[src/rtl/fetch_unit.sv]
// Instruction-fetch stage of the RV32 core: owns the PC and the IF/ID register.
// Optional macro FETCH_ALIGN_CHECK_EN: misaligned redirect targets fault and halt fetch.
module fetch_unit #(
   parameter logic [31:0] RESET_PC   = 32'h0000_0000,
   parameter int unsigned IMEM_BYTES = 1024,
   parameter logic [31:0] NOP_INST   = 32'h0000_0013
) (
   input  logic        clk,
   input  logic        reset,
   output logic [31:0] imem_addr,
   input  logic [31:0] imem_data,
   input  logic        stall,
   input  logic        redirect_valid,
   input  logic [31:0] redirect_pc,
   output logic        id_valid,
   output logic [31:0] id_inst,
   output logic [31:0] id_pc,
   output logic [31:0] id_pc_plus4,
   output logic        halted,
   output logic        fetch_fault,
   output logic [31:0] fault_pc
);

   localparam logic [32:0] IMEM_LIMIT = 33'(IMEM_BYTES);

   logic [31:0] pc_p0;
   logic        vld_p1;
   logic [31:0] inst_p1;
   logic [31:0] pc_p1;
   logic [31:0] pc4_p1;
   logic        halted_q;
   logic        fault_q;
   logic [31:0] fault_pc_q;
   logic        fetch_ok;
   logic        misaligned;

   // Whole word must lie inside memory; 33-bit sum so PCs near 2^32 cannot wrap in.
   function automatic logic pc_in_range(input logic [31:0] pc);
      logic [32:0] last_byte;
      last_byte = {1'b0, pc} + 33'd3;
      return last_byte < IMEM_LIMIT;
   endfunction

`ifdef FETCH_ALIGN_CHECK_EN
   assign misaligned = |redirect_pc[1:0];
`else
   assign misaligned = 1'b0;
`endif

   assign fetch_ok = pc_in_range(pc_p0);

   // Stage p0 -> p1: PC update and IF/ID capture
   always_ff @(posedge clk) begin
      if (reset) begin
         pc_p0      <= RESET_PC;
         vld_p1     <= 1'b0;
         inst_p1    <= NOP_INST;
         pc_p1      <= 32'h0;
         pc4_p1     <= 32'h0;
         halted_q   <= 1'b0;
         fault_q    <= 1'b0;
         fault_pc_q <= 32'h0;
      end else if (redirect_valid) begin
         pc_p0    <= misaligned ? redirect_pc : {redirect_pc[31:2], 2'b00};
         vld_p1   <= 1'b0;
         inst_p1  <= NOP_INST;
         halted_q <= misaligned;
         if (misaligned) begin
            fault_q <= 1'b1;
            if (!fault_q) fault_pc_q <= redirect_pc;
         end
      end else if (halted_q) begin
         vld_p1  <= 1'b0;
         inst_p1 <= NOP_INST;
      end else if (!stall) begin
         if (fetch_ok) begin
            inst_p1 <= imem_data;
            pc_p1   <= pc_p0;
            pc4_p1  <= pc_p0 + 32'd4;
            vld_p1  <= 1'b1;
            pc_p0   <= pc_p0 + 32'd4;
         end else begin
            vld_p1   <= 1'b0;
            inst_p1  <= NOP_INST;
            halted_q <= 1'b1;
            fault_q  <= 1'b1;
            if (!fault_q) fault_pc_q <= pc_p0;
         end
      end
   end

   assign imem_addr   = pc_p0;
   assign id_valid    = vld_p1;
   assign id_inst     = inst_p1;
   assign id_pc       = pc_p1;
   assign id_pc_plus4 = pc4_p1;
   assign halted      = halted_q;
   assign fetch_fault = fault_q;
   assign fault_pc    = fault_pc_q;

endmodule
[config.mk]
export PLATFORM = ihp-sg13g2
export DESIGN_NAME = fetch_unit
export DESIGN_NICKNAME = d
export VERILOG_FILES = /design/src/rtl/fetch_unit.sv
export SDC_FILE = /design/constraint.sdc
export NUM_CORES = 1
export LEC_CHECK = 0
export ABC_AREA = 1
export BUFFER_PORTS_ARGS = -buffer_cell sg13g2_buf_4
export CAP_MARGIN = 15
export CORE_UTILIZATION = 40
export CTS_CLUSTER_SIZE = 7
export DETAILED_ROUTE_END_ITERATION = 6
export MAX_ROUTING_LAYER = Metal4
export PLACE_DENSITY = 0.73
export SLEW_MARGIN = 20
export SYNTH_ARGS = -nofsm -noshare
export SYNTH_HDL_FRONTEND = slang
export SYNTH_SLANG_ARGS = --single-unit
[constraint.sdc]
create_clock -name clk -period 1.4 [get_ports clk]
set_input_delay 0.07 -clock clk [delete_from_list [all_inputs] [get_ports clk]]
set_output_delay 0.07 -clock clk [all_outputs]
set_load 0.1 [all_outputs]
==> run summary, run 1 <==
Total wire length = 28430 um
Grt ovf = 0
Non-Filler Instances = 1151
Worst path max stage delay = 0.20 ns
Power Density = 643.9 nW/um^2
CP Launch Type = flop
Syn Std Cell Area = 11840 sq um
Largest net degree at the start of global routing = 17
Multiplexer area fraction after synthesis = 0%
Placer Congestion = 0.7172
Worst-Margin Slew = 0.2039 ns
Setup CP Type = flop to flop
IO Pins = 231
Worst skew pair latency = 0.37 ns
Max-Slew Margin vs Limit = 91.87%
Die area = 42880 sq um
Residual DRC count = 0
Critical path peak fanout = 8
Max VDD drop = 0.008249 V
Type of the tightest min-delay check = primary input to flop
Cell Rows = 45
Vias in the first global route = 6106
Via count = 5746
Mapped Cells = 624
Multi-input combinational cell area = 3371 sq um
Max Cap Viol = 0
1st-pass router iterations = 4
Crit share post-route = 95.18%
CTS tree = built
Library cells used by synthesis = 25
Simple-gate portion of the synthesized area = 15.79%
Area grow syn2layout = 59.83%
Die Ht = 207.1 um
Slew Limit Fails = 0
DPL Wire Length = 21620 um
Max Clk Rate = 750.4 MHz
Root Driver = buf_8
Net switching fraction of the power = 18.57%
CP Data Required Time = 1.63 ns
Post-DR wirelength/cell = 24.70 um
Failing checks = max-fanout violations
Number of CTS-inserted buffers = 49
Post-synthesis xor/xnor area fraction = 0.6128%
Sequential element share of the synthesized area = 64.11%
Clock Power Share = 39.8%
Fillcell total = 1379
TNS Setup = 0 ns
Sequential share of power = 50.9%
Max-fanout violation count = 1
Avg Cell Area, Syn = 18.98 sq um
Htree depth = 5
Final worst path period need = 1.333 ns
Clk buf depth = 3
Iteration-0 DRC Markers = 202
Antenna violations before repair = 0
Combinational share of power = 9.4%
Hold Vio Cnt, Final = 0
Seq cells post-synth = 155
Gr usage total = 12.26%
Worst-path clk slew = 0.03 ns
Share of cells above drive strength 1 = 27.02%
Initial Utilization = 40.63%
Largest family of logic cells by synthesized area = simple AND/OR/NAND/NOR gates
Cells along the critical path = nor2_1, nand2_1, nor2_2, nand3_1, buf_2, nor2_2, buf_4, a22oi_1, nor2_1
Clk sink count = 155
Tapcell count = 0
First-pass GRT wire length = 42980 um
I/O Buffers = 220
Leak = 0.8105 uW
Outcome = finished with violations
Antenna Nets Post-Route = 0
Yosys Warn Count = 1
Most frequent cells in the layout = buf_4, tiehi, dfrbpq_1
Core area = 29150 sq um
Complex-gate fraction of the synthesized area = 12.05%
Slowest-stage cell, CP = dfrbpq_2
Register area = 7608 sq um
Critical Path Sink Type = flop
Post-synth top flop = dfrbpq_1
Fin nets = 1216
Final setup viols = 0
Psw = 2264 uW
Worst Skew = 0.005725 ns
Internal cell power = 9925 uW
Arrival time worst endpoint = 1.57 ns
Via density = 4.992
Cell count after placement = 1023
Most common cell after layout, fill and taps aside = buf_4
Die Wd = 207.1 um
Diodes inserted = 0
-- cell type report --
| type | count | share of cell area (%) |
|---|---|---|
| clock buffers | 49 | 7.945 |
| clock inverters | 5 | 0.1438 |
| inverters | 46 | 1.332 |
| multi-input cells | 360 | 17.81 |
| flip-flops and latches | 155 | 40.19 |
| tie cells | 163 | 6.249 |
| repair buffers | 373 | 26.34 |
-- metal layers --
metal | share of wire, % | routed length (um) | up-vias | track usage, %
Metal5 | 0 | 0 | - | -
Metal1 | - | - | 3100 | -
Metal3 | 41 | 11550 | 82 | 13.31
Metal2 | 58 | 16430 | 2564 | 23.18
Metal4 | 1.6 | 441 | 0 | 0
-- flip-flops by register name, summed over array words and instances, names as in the netlist --
| register | flops |
|---|---|
| id_pc_plus4 | 30 |
| fault_pc | 30 |
| id_valid | 1 |
| imem_addr | 30 |
| fetch_fault | 1 |
| id_pc | 30 |
| halted | 1 |
| id_inst | 32 |
-- power by group through the flow --
stage / sequential (uW) / clock, uW / combinational [uW]
after floorplan: 6610 / 0 / 312
after global placement: 6240 / 0 / 994
after detailed placement: 6240 / 0 / 1000
after CTS: 6200 / 4920 / 1120
after global routing: 6210 / 5130 / 1210
final: 6200 / 4850 / 1140
-- synth_stat cells (3+ instances only) --
library cell | number | area (sq um)
and3_1 | 43 | 546.1
nand2_1 | 42 | 304.8
nor2_2 | 14 | 152.4
buf_8 | 7 | 165.1
buf_4 | 5 | 72.58
xnor2_1 | 5 | 72.58
o21ai_1 | 40 | 362.9
a22oi_1 | 29 | 314.6
nor2b_1 | 4 | 36.29
nand3_1 | 34 | 308.4
inv_1 | 45 | 244.9
dfrbpq_1 | 155 | 7593
nand4_1 | 3 | 32.66
buf_2 | 11 | 99.79
buf_1 | 38 | 275.8
a21oi_1 | 81 | 734.8
nor2_1 | 58 | 420.9
-- stage by stage --
| stage | total power (uW) | hold slack (ns) | area (sq um) | setup WS, ns | util (%) |
|---|---|---|---|---|---|
| finish | 12190 | 0.03112 | 18930 | 0.06745 | 64.95 |
| global route | 12550 | 0.04768 | 18930 | -0.009310 | 64.95 |
| CTS | 12240 | 0.03011 | 18850 | 0.003846 | 64.66 |
| detailed placement | 7245 | 0.2544 | 16240 | 0.03700 | 55.70 |
| global placement | 7232 | 0.2514 | 16240 | 0.1062 | 55.70 |
| floorplan | 6920 | 0.1804 | 13020 | 0.01604 | - |
-- kinds of logic after synthesis --
family          Yosys count
compound gates          151
xor+xnor                  5
buf+inv                 107
flops                   155
other cells               2
simple gates            204
-- timing repair --
action,4_1_cts,5_1_grt
setup buffers,0,8
hold endpoints to repair,62,0
gates resized for setup,0,13
hold buffers,66,0
endpoints found under the setup margin,0,40
-- final timing paths --
path / to / depth (start not counted) / slack, ns / startpoint
min: halted / 4 / 0.03 / redirect_valid
min reg2reg: id_pc_plus4[22] / 1 / 0.28 / id_pc_plus4[22]
max reg2reg: id_inst[18] / 9 / 0.07 / imem_addr[17]
max: id_inst[18] / 9 / 0.07 / imem_addr[17]
-- critical path, delay by kind of cell (launching register included) --
kind / cells / cell delay [ns]
AO/OA/AOI/OAI: 1 / 0.08
buffers and inverters: 2 / 0.30
flip-flops: 1 / 0.20
AND/OR/NAND/NOR: 6 / 0.62
Note: power is estimated with default switching activity, not from simulation.
==> inputs of run 2 (changes only) <==
- clock period: 1.4 -> 1.3 ns (I/O delays scaled with it)
==> run 2 against run 1 <==
  * The flow still finishes with violations (max-fanout violations)
  * Routed wire length rose by 3.1%
  * Critical path depth unchanged
  * Critical endpoint is now id_inst[23]
  * Largest power group unchanged
  * Setup slack worse by 0.0014 ns
  * Sequential power rose by 7.6%
==> run summary, run 2 (synthesized netlist as in run 1, its figures left out) <==
Cells along the critical path = nor2_1, nor2b_2, nand3_1, buf_2, nor2_2, buf_8, buf_8, a22oi_1, nor2_1
Via count = 5809
Worst skew pair latency = 0.38 ns
Cell count after placement = 1035
Worst path max stage delay = 0.20 ns
Power Density = 692.2 nW/um^2
Metal2 WL = 16940 um
Gr usage total = 12.64%
Metal3 wire length = 11940 um
CP startpoint = imem_addr[31]
Buf/Inv on CP = 3
Most frequent cells in the layout = buf_4, tiehi, dfrbpq_1
Worst-Margin Slew = 0.2034 ns
Combinational share of power = 9.5%
Clk buf depth = 3
1st-pass router iterations = 4
Placer Congestion = 0.7072
Slowest-stage cell, CP = dfrbpq_2
Grt Metal3 use = 13.55%
IO Pins = 231
Internal reg-to-reg setup slack = 0.07 ns
Max Cap Viol = 0
Worst slack, placed = -0.03939 ns
Die area = 42880 sq um
R2r endpoint = id_inst[23]
Initial Utilization = 40.63%
Fin nets = 1223
Max-Slew Margin vs Limit = 91.89%
GRT Max-Usage Layer = Metal2
Crit share post-route = 94.92%
Worst-path clk slew = 0.03 ns
Cells on worst reg2reg path = 9
Hold WS = 0.2409 ns
CP Launch Type = flop
Type of the tightest min-delay check = primary input to flop
Antenna violations before repair = 0
Area grow syn2layout = 61.57%
Final setup viols = 0
Clk sink count = 155
Largest net degree at the start of global routing = 17
Post-route cell area = 19140 sq um
Residual DRC count = 0
Final worst path period need = 1.234 ns
Iteration-0 DRC Markers = 307
Core area = 29150 sq um
DR WL Metal4 = 416 um
RSZ-0062 raised after global routing = false
Share of cells above drive strength 1 = 29.32%
Cell Rows = 45
Die Ht = 207.1 um
First-pass GRT wire length = 44260 um
Worst Skew = 0.01878 ns
Max-fanout violation count = 1
CP Data Required Time = 1.54 ns
Critical Path Sink Type = flop
Non-Filler Instances = 1163
Die Wd = 207.1 um
Clock Power Share = 40.2%
Critical path peak fanout = 8
Vias in the first global route = 6235
Crit path depth = 9
Max Clk Rate = 810.4 MHz
Metal4 GRT Util = 0%
I/O Buffers = 220
Most common cell after layout, fill and taps aside = buf_4
Tapcell count = 0
Post-DR wirelength/cell = 25.20 um
Placed inst area = 16420 sq um
Metal2 Usage GRT = 24.11%
DPL Wire Length = 21640 um
Diodes inserted = 0
Outcome = finished with violations
Htree depth = 5
Max VDD drop = 0.006972 V
Root Driver = buf_8
Failing checks = max-fanout violations
CP delay by family, top = simple AND/OR/NAND/NOR gates
Number of CTS-inserted buffers = 49
Worst r2r src = imem_addr[31]
Fin worst setup slack = 0.06601 ns
Slew Limit Fails = 0
Leak = 0.8025 uW
Arrival time worst endpoint = 1.47 ns
Worst Setup EP = id_inst[23]
Total wire length = 29310 um
Psw = 2495 uW
Max reg flops = 32
Hold Vio Cnt, Final = 0
Net switching fraction of the power = 18.83%
Internal cell power = 10750 uW
Sequential share of power = 50.4%
Setup CP Type = flop to flop
CTS tree = built
Grt ovf = 0
Antenna Nets Post-Route = 0
Via density = 4.995
==> run 2: tightest hold or removal path, delay by kind of cell <==
| family | cells | cell delay, ns |
|---|---|---|
| simple gates | 1 | 0.04 |
| buf+inv | 2 | 0.47 |
==> run 2: cell type report <==
class | count | area, sq um
clock inverters | 5 | 27.22
fillers | 1365 | 10010
clock buffers | 54 | 1540
repair buffers | 380 | 5120
flip-flops and latches | 155 | 7635
multi-input cells | 360 | 3378
inverters | 46 | 252.2
tie cells | 163 | 1183
==> run 2: routing by layer <==
metal,vias up,part of all wire [%]
Metal4,0,1.4
Metal1,3116,-
Metal2,2632,58
Metal3,61,41
Metal5,-,0
==> run 2: how the worst min path moves through the flow <==
stage	from	to	slack, ns	cells after the start
2_1_floorplan	redirect_pc[30]	imem_addr[30]	0.18	2
3_3_place_gp	reset	id_pc[2]	0.23	2
3_5_place_dp	reset	id_pc[2]	0.23	2
5_1_grt	reset	id_pc[2]	0.24	3
4_1_cts	reset	id_pc[2]	0.21	3
6_report	reset	id_pc[2]	0.24	3
==> run 2: metrics by stage <==
stage	utilization, %	setup TNS (ns)	total power [uW]
final	65.65	0	13250
after global routing	65.65	0	13650
after CTS	65.55	0	13300
after detailed placement	56.35	-0.6281	7826
after global placement	56.35	-0.01730	7813
after floorplan	-	0	7465
==> run 2: repair_timing <==
| action | CTS | global route |
|---|---|---|
| gates resized for setup | 0 | 9 |
| pin swaps | 1 | 0 |
| hold buffers | 65 | 0 |
| endpoints found under the hold margin | 64 | 0 |
| setup endpoints to repair | 48 | 24 |
| setup buffers | 4 | 0 |
==> run 2: power groups by stage <==
stage               Sequential [uW]  Clock (uW)  Combinational, uW
CTS                            6670        5390               1240
global route                   6680        5640               1330
detailed placement             6720           0               1100
floorplan                      7130           0                335
finish                         6670        5320               1250
global placement               6720           0               1090
==> inputs of run 3 (changes only) <==
- CORE_MARGIN: default -> 20
==> run 3 against run 2 <==
  * The flow still finishes with violations (max-fanout violations)
  * Hold slack better by 0.0056 ns
  * Via count up 1.9%
  * Highest routed layer unchanged
  * Clock skew down 0.0012 ns
  * Global-route usage down 0.25 points
  * Sequential power about the same
  * Cell count up 0.43%
  * Critical endpoint is now id_inst[27]
==> run summary, run 3 (synthesized netlist as in run 1, its figures left out) <==
Fin nets = 1228
DPL Wire Length = 22590 um
Die area = 44980 sq um
Via count = 5920
Worst-Margin Slew = 0.2152 ns
Iteration-0 DRC Markers = 364
CP startpoint = imem_addr[19]
Vias in the first global route = 6223
Max-fanout violation count = 1
Initial Utilization = 41.44%
Final setup viols = 0
Max VDD drop = 0.01209 V
Residual DRC count = 0
Cell Rows = 44
1st-pass router iterations = 4
Non-Filler Instances = 1168
IO Pins = 231
Worst r2r src = imem_addr[19]
Root Driver = buf_8
Max-Slew Margin vs Limit = 91.42%
Post-DR wirelength/cell = 25.92 um
Gr usage total = 12.39%
Buf/Inv on CP = 4
Power Density = 690.5 nW/um^2
Total wire length = 30270 um
Clk sink count = 155
Internal cell power = 10760 uW
Leak = 0.7652 uW
Internal reg-to-reg setup slack = 0.03 ns
Via density = 5.068
I/O Buffers = 220
Clock Power Share = 40.2%
Critical Path Sink Type = flop
Diodes inserted = 0
Cells along the critical path = nor2_2, nand2_2, nor2_2, nand3_1, buf_2, nor2_2, buf_8, buf_16, buf_1, a22oi_1, nor2_1
Max Clk Rate = 785.6 MHz
Grt ovf = 0
Sequential share of power = 50.4%
Type of the tightest min-delay check = primary input to flop
Cell count after placement = 1023
Failing checks = max-fanout violations
Tapcell count = 0
Die Wd = 212.1 um
CTS tree = built
Psw = 2511 uW
Area grow syn2layout = 62.27%
GRT Max-Usage Layer = Metal2
Hold Vio Cnt, Final = 0
Arrival time worst endpoint = 1.53 ns
Worst path max stage delay = 0.20 ns
Clk buf depth = 3
Outcome = finished with violations
Placer Congestion = 0.7276
Die Ht = 212.1 um
Final worst path period need = 1.273 ns
Metal3 wire length = 12290 um
Share of cells above drive strength 1 = 29.20%
Grt Metal3 use = 12.95%
Most frequent cells in the layout = buf_4, tiehi, dfrbpq_1
Worst Skew = 0.01755 ns
First-pass GRT wire length = 45500 um
DR WL Metal4 = 797 um
Largest net degree at the start of global routing = 17
Setup CP Type = flop to flop
Net switching fraction of the power = 18.92%
Crit share post-route = 97.91%
Number of CTS-inserted buffers = 49
Fillcell total = 1307
Htree depth = 5
Core area = 28580 sq um
Metal2 Usage GRT = 24.02%
Hold Startpoint = reset
Critical path peak fanout = 7
CP Launch Type = flop
Antenna violations before repair = 0
Combinational share of power = 9.5%
Hold WS = 0.2465 ns
Most common cell after layout, fill and taps aside = buf_4
Most Frequent Cell on Critical Path = nor2_2
Max reg flops = 32
Max Cap Viol = 0
Slowest-stage cell, CP = dfrbpq_2
CP delay by family, top = simple AND/OR/NAND/NOR gates
Worst-path clk slew = 0.03 ns
Metal4 GRT Util = 0.02961%
Worst skew pair latency = 0.38 ns
Antenna Nets Post-Route = 0
Slew Limit Fails = 0
Metal2 WL = 17180 um
CP Data Required Time = 1.55 ns
[run 3: worst reg2reg max path, delay by kind of cell (launching register included)]
family / cells / stage delay, ns
flops: 1 / 0.20
compound gates: 1 / 0.07
buf+inv: 4 / 0.40
simple gates: 6 / 0.51
[run 3: worst paths after layout]
check / end / depth (start not counted)
setup / recovery: id_inst[27] / 11
hold / removal: imem_addr[13] / 3
setup reg to reg: id_inst[27] / 11
hold reg to reg: id_pc[31] / 1
[run 3: area by class of cell]
class / count / area, sq um / share of cell area (%)
flip-flops and latches: 155 / 7637 / 39.73
repair buffers: 385 / 5180 / 26.95
multi-input cells: 360 / 3400 / 17.69
clock buffers: 54 / 1540 / 8.015
tie cells: 163 / 1183 / 6.155
inverters: 46 / 252.2 / 1.312
clock inverters: 5 / 27.22 / 0.1416
[run 3: per-layer routing]
layer	part of all wire (%)	vias up
Metal3	41	105
Metal4	2.6	0
Metal2	57	2692
Metal1	-	3123
Metal5	0	-
[run 3: what timing repair did]
item / CTS / global route
hold buffers: 69 / 0
gates resized for setup: 0 / 15
hold endpoints to repair: 63 / 0
setup buffers: 0 / 17
endpoints found under the setup margin: 0 / 13
[run 3: stage by stage]
stage	utilization, %	instance area, sq um	setup slack [ns]	total power, uW	setup TNS (ns)
global route	67.25	19220	-0.02378	13660	-0.1215
detailed placement	57.11	16320	0.07656	7822	0
floorplan	-	13050	0.002002	7465	0
CTS	66.54	19020	0.05979	13300	0
global placement	57.11	16320	0.08272	7808	0
finish	67.25	19220	0.02712	13270	0
[run 3: power by group through the flow]
stage / Clock [uW] / Combinational (uW) / Sequential, uW
floorplan: 0 / 335 / 7130
global placement: 0 / 1080 / 6730
detailed placement: 0 / 1080 / 6740
CTS: 5390 / 1220 / 6690
global route: 5640 / 1330 / 6690
finish: 5330 / 1260 / 6690
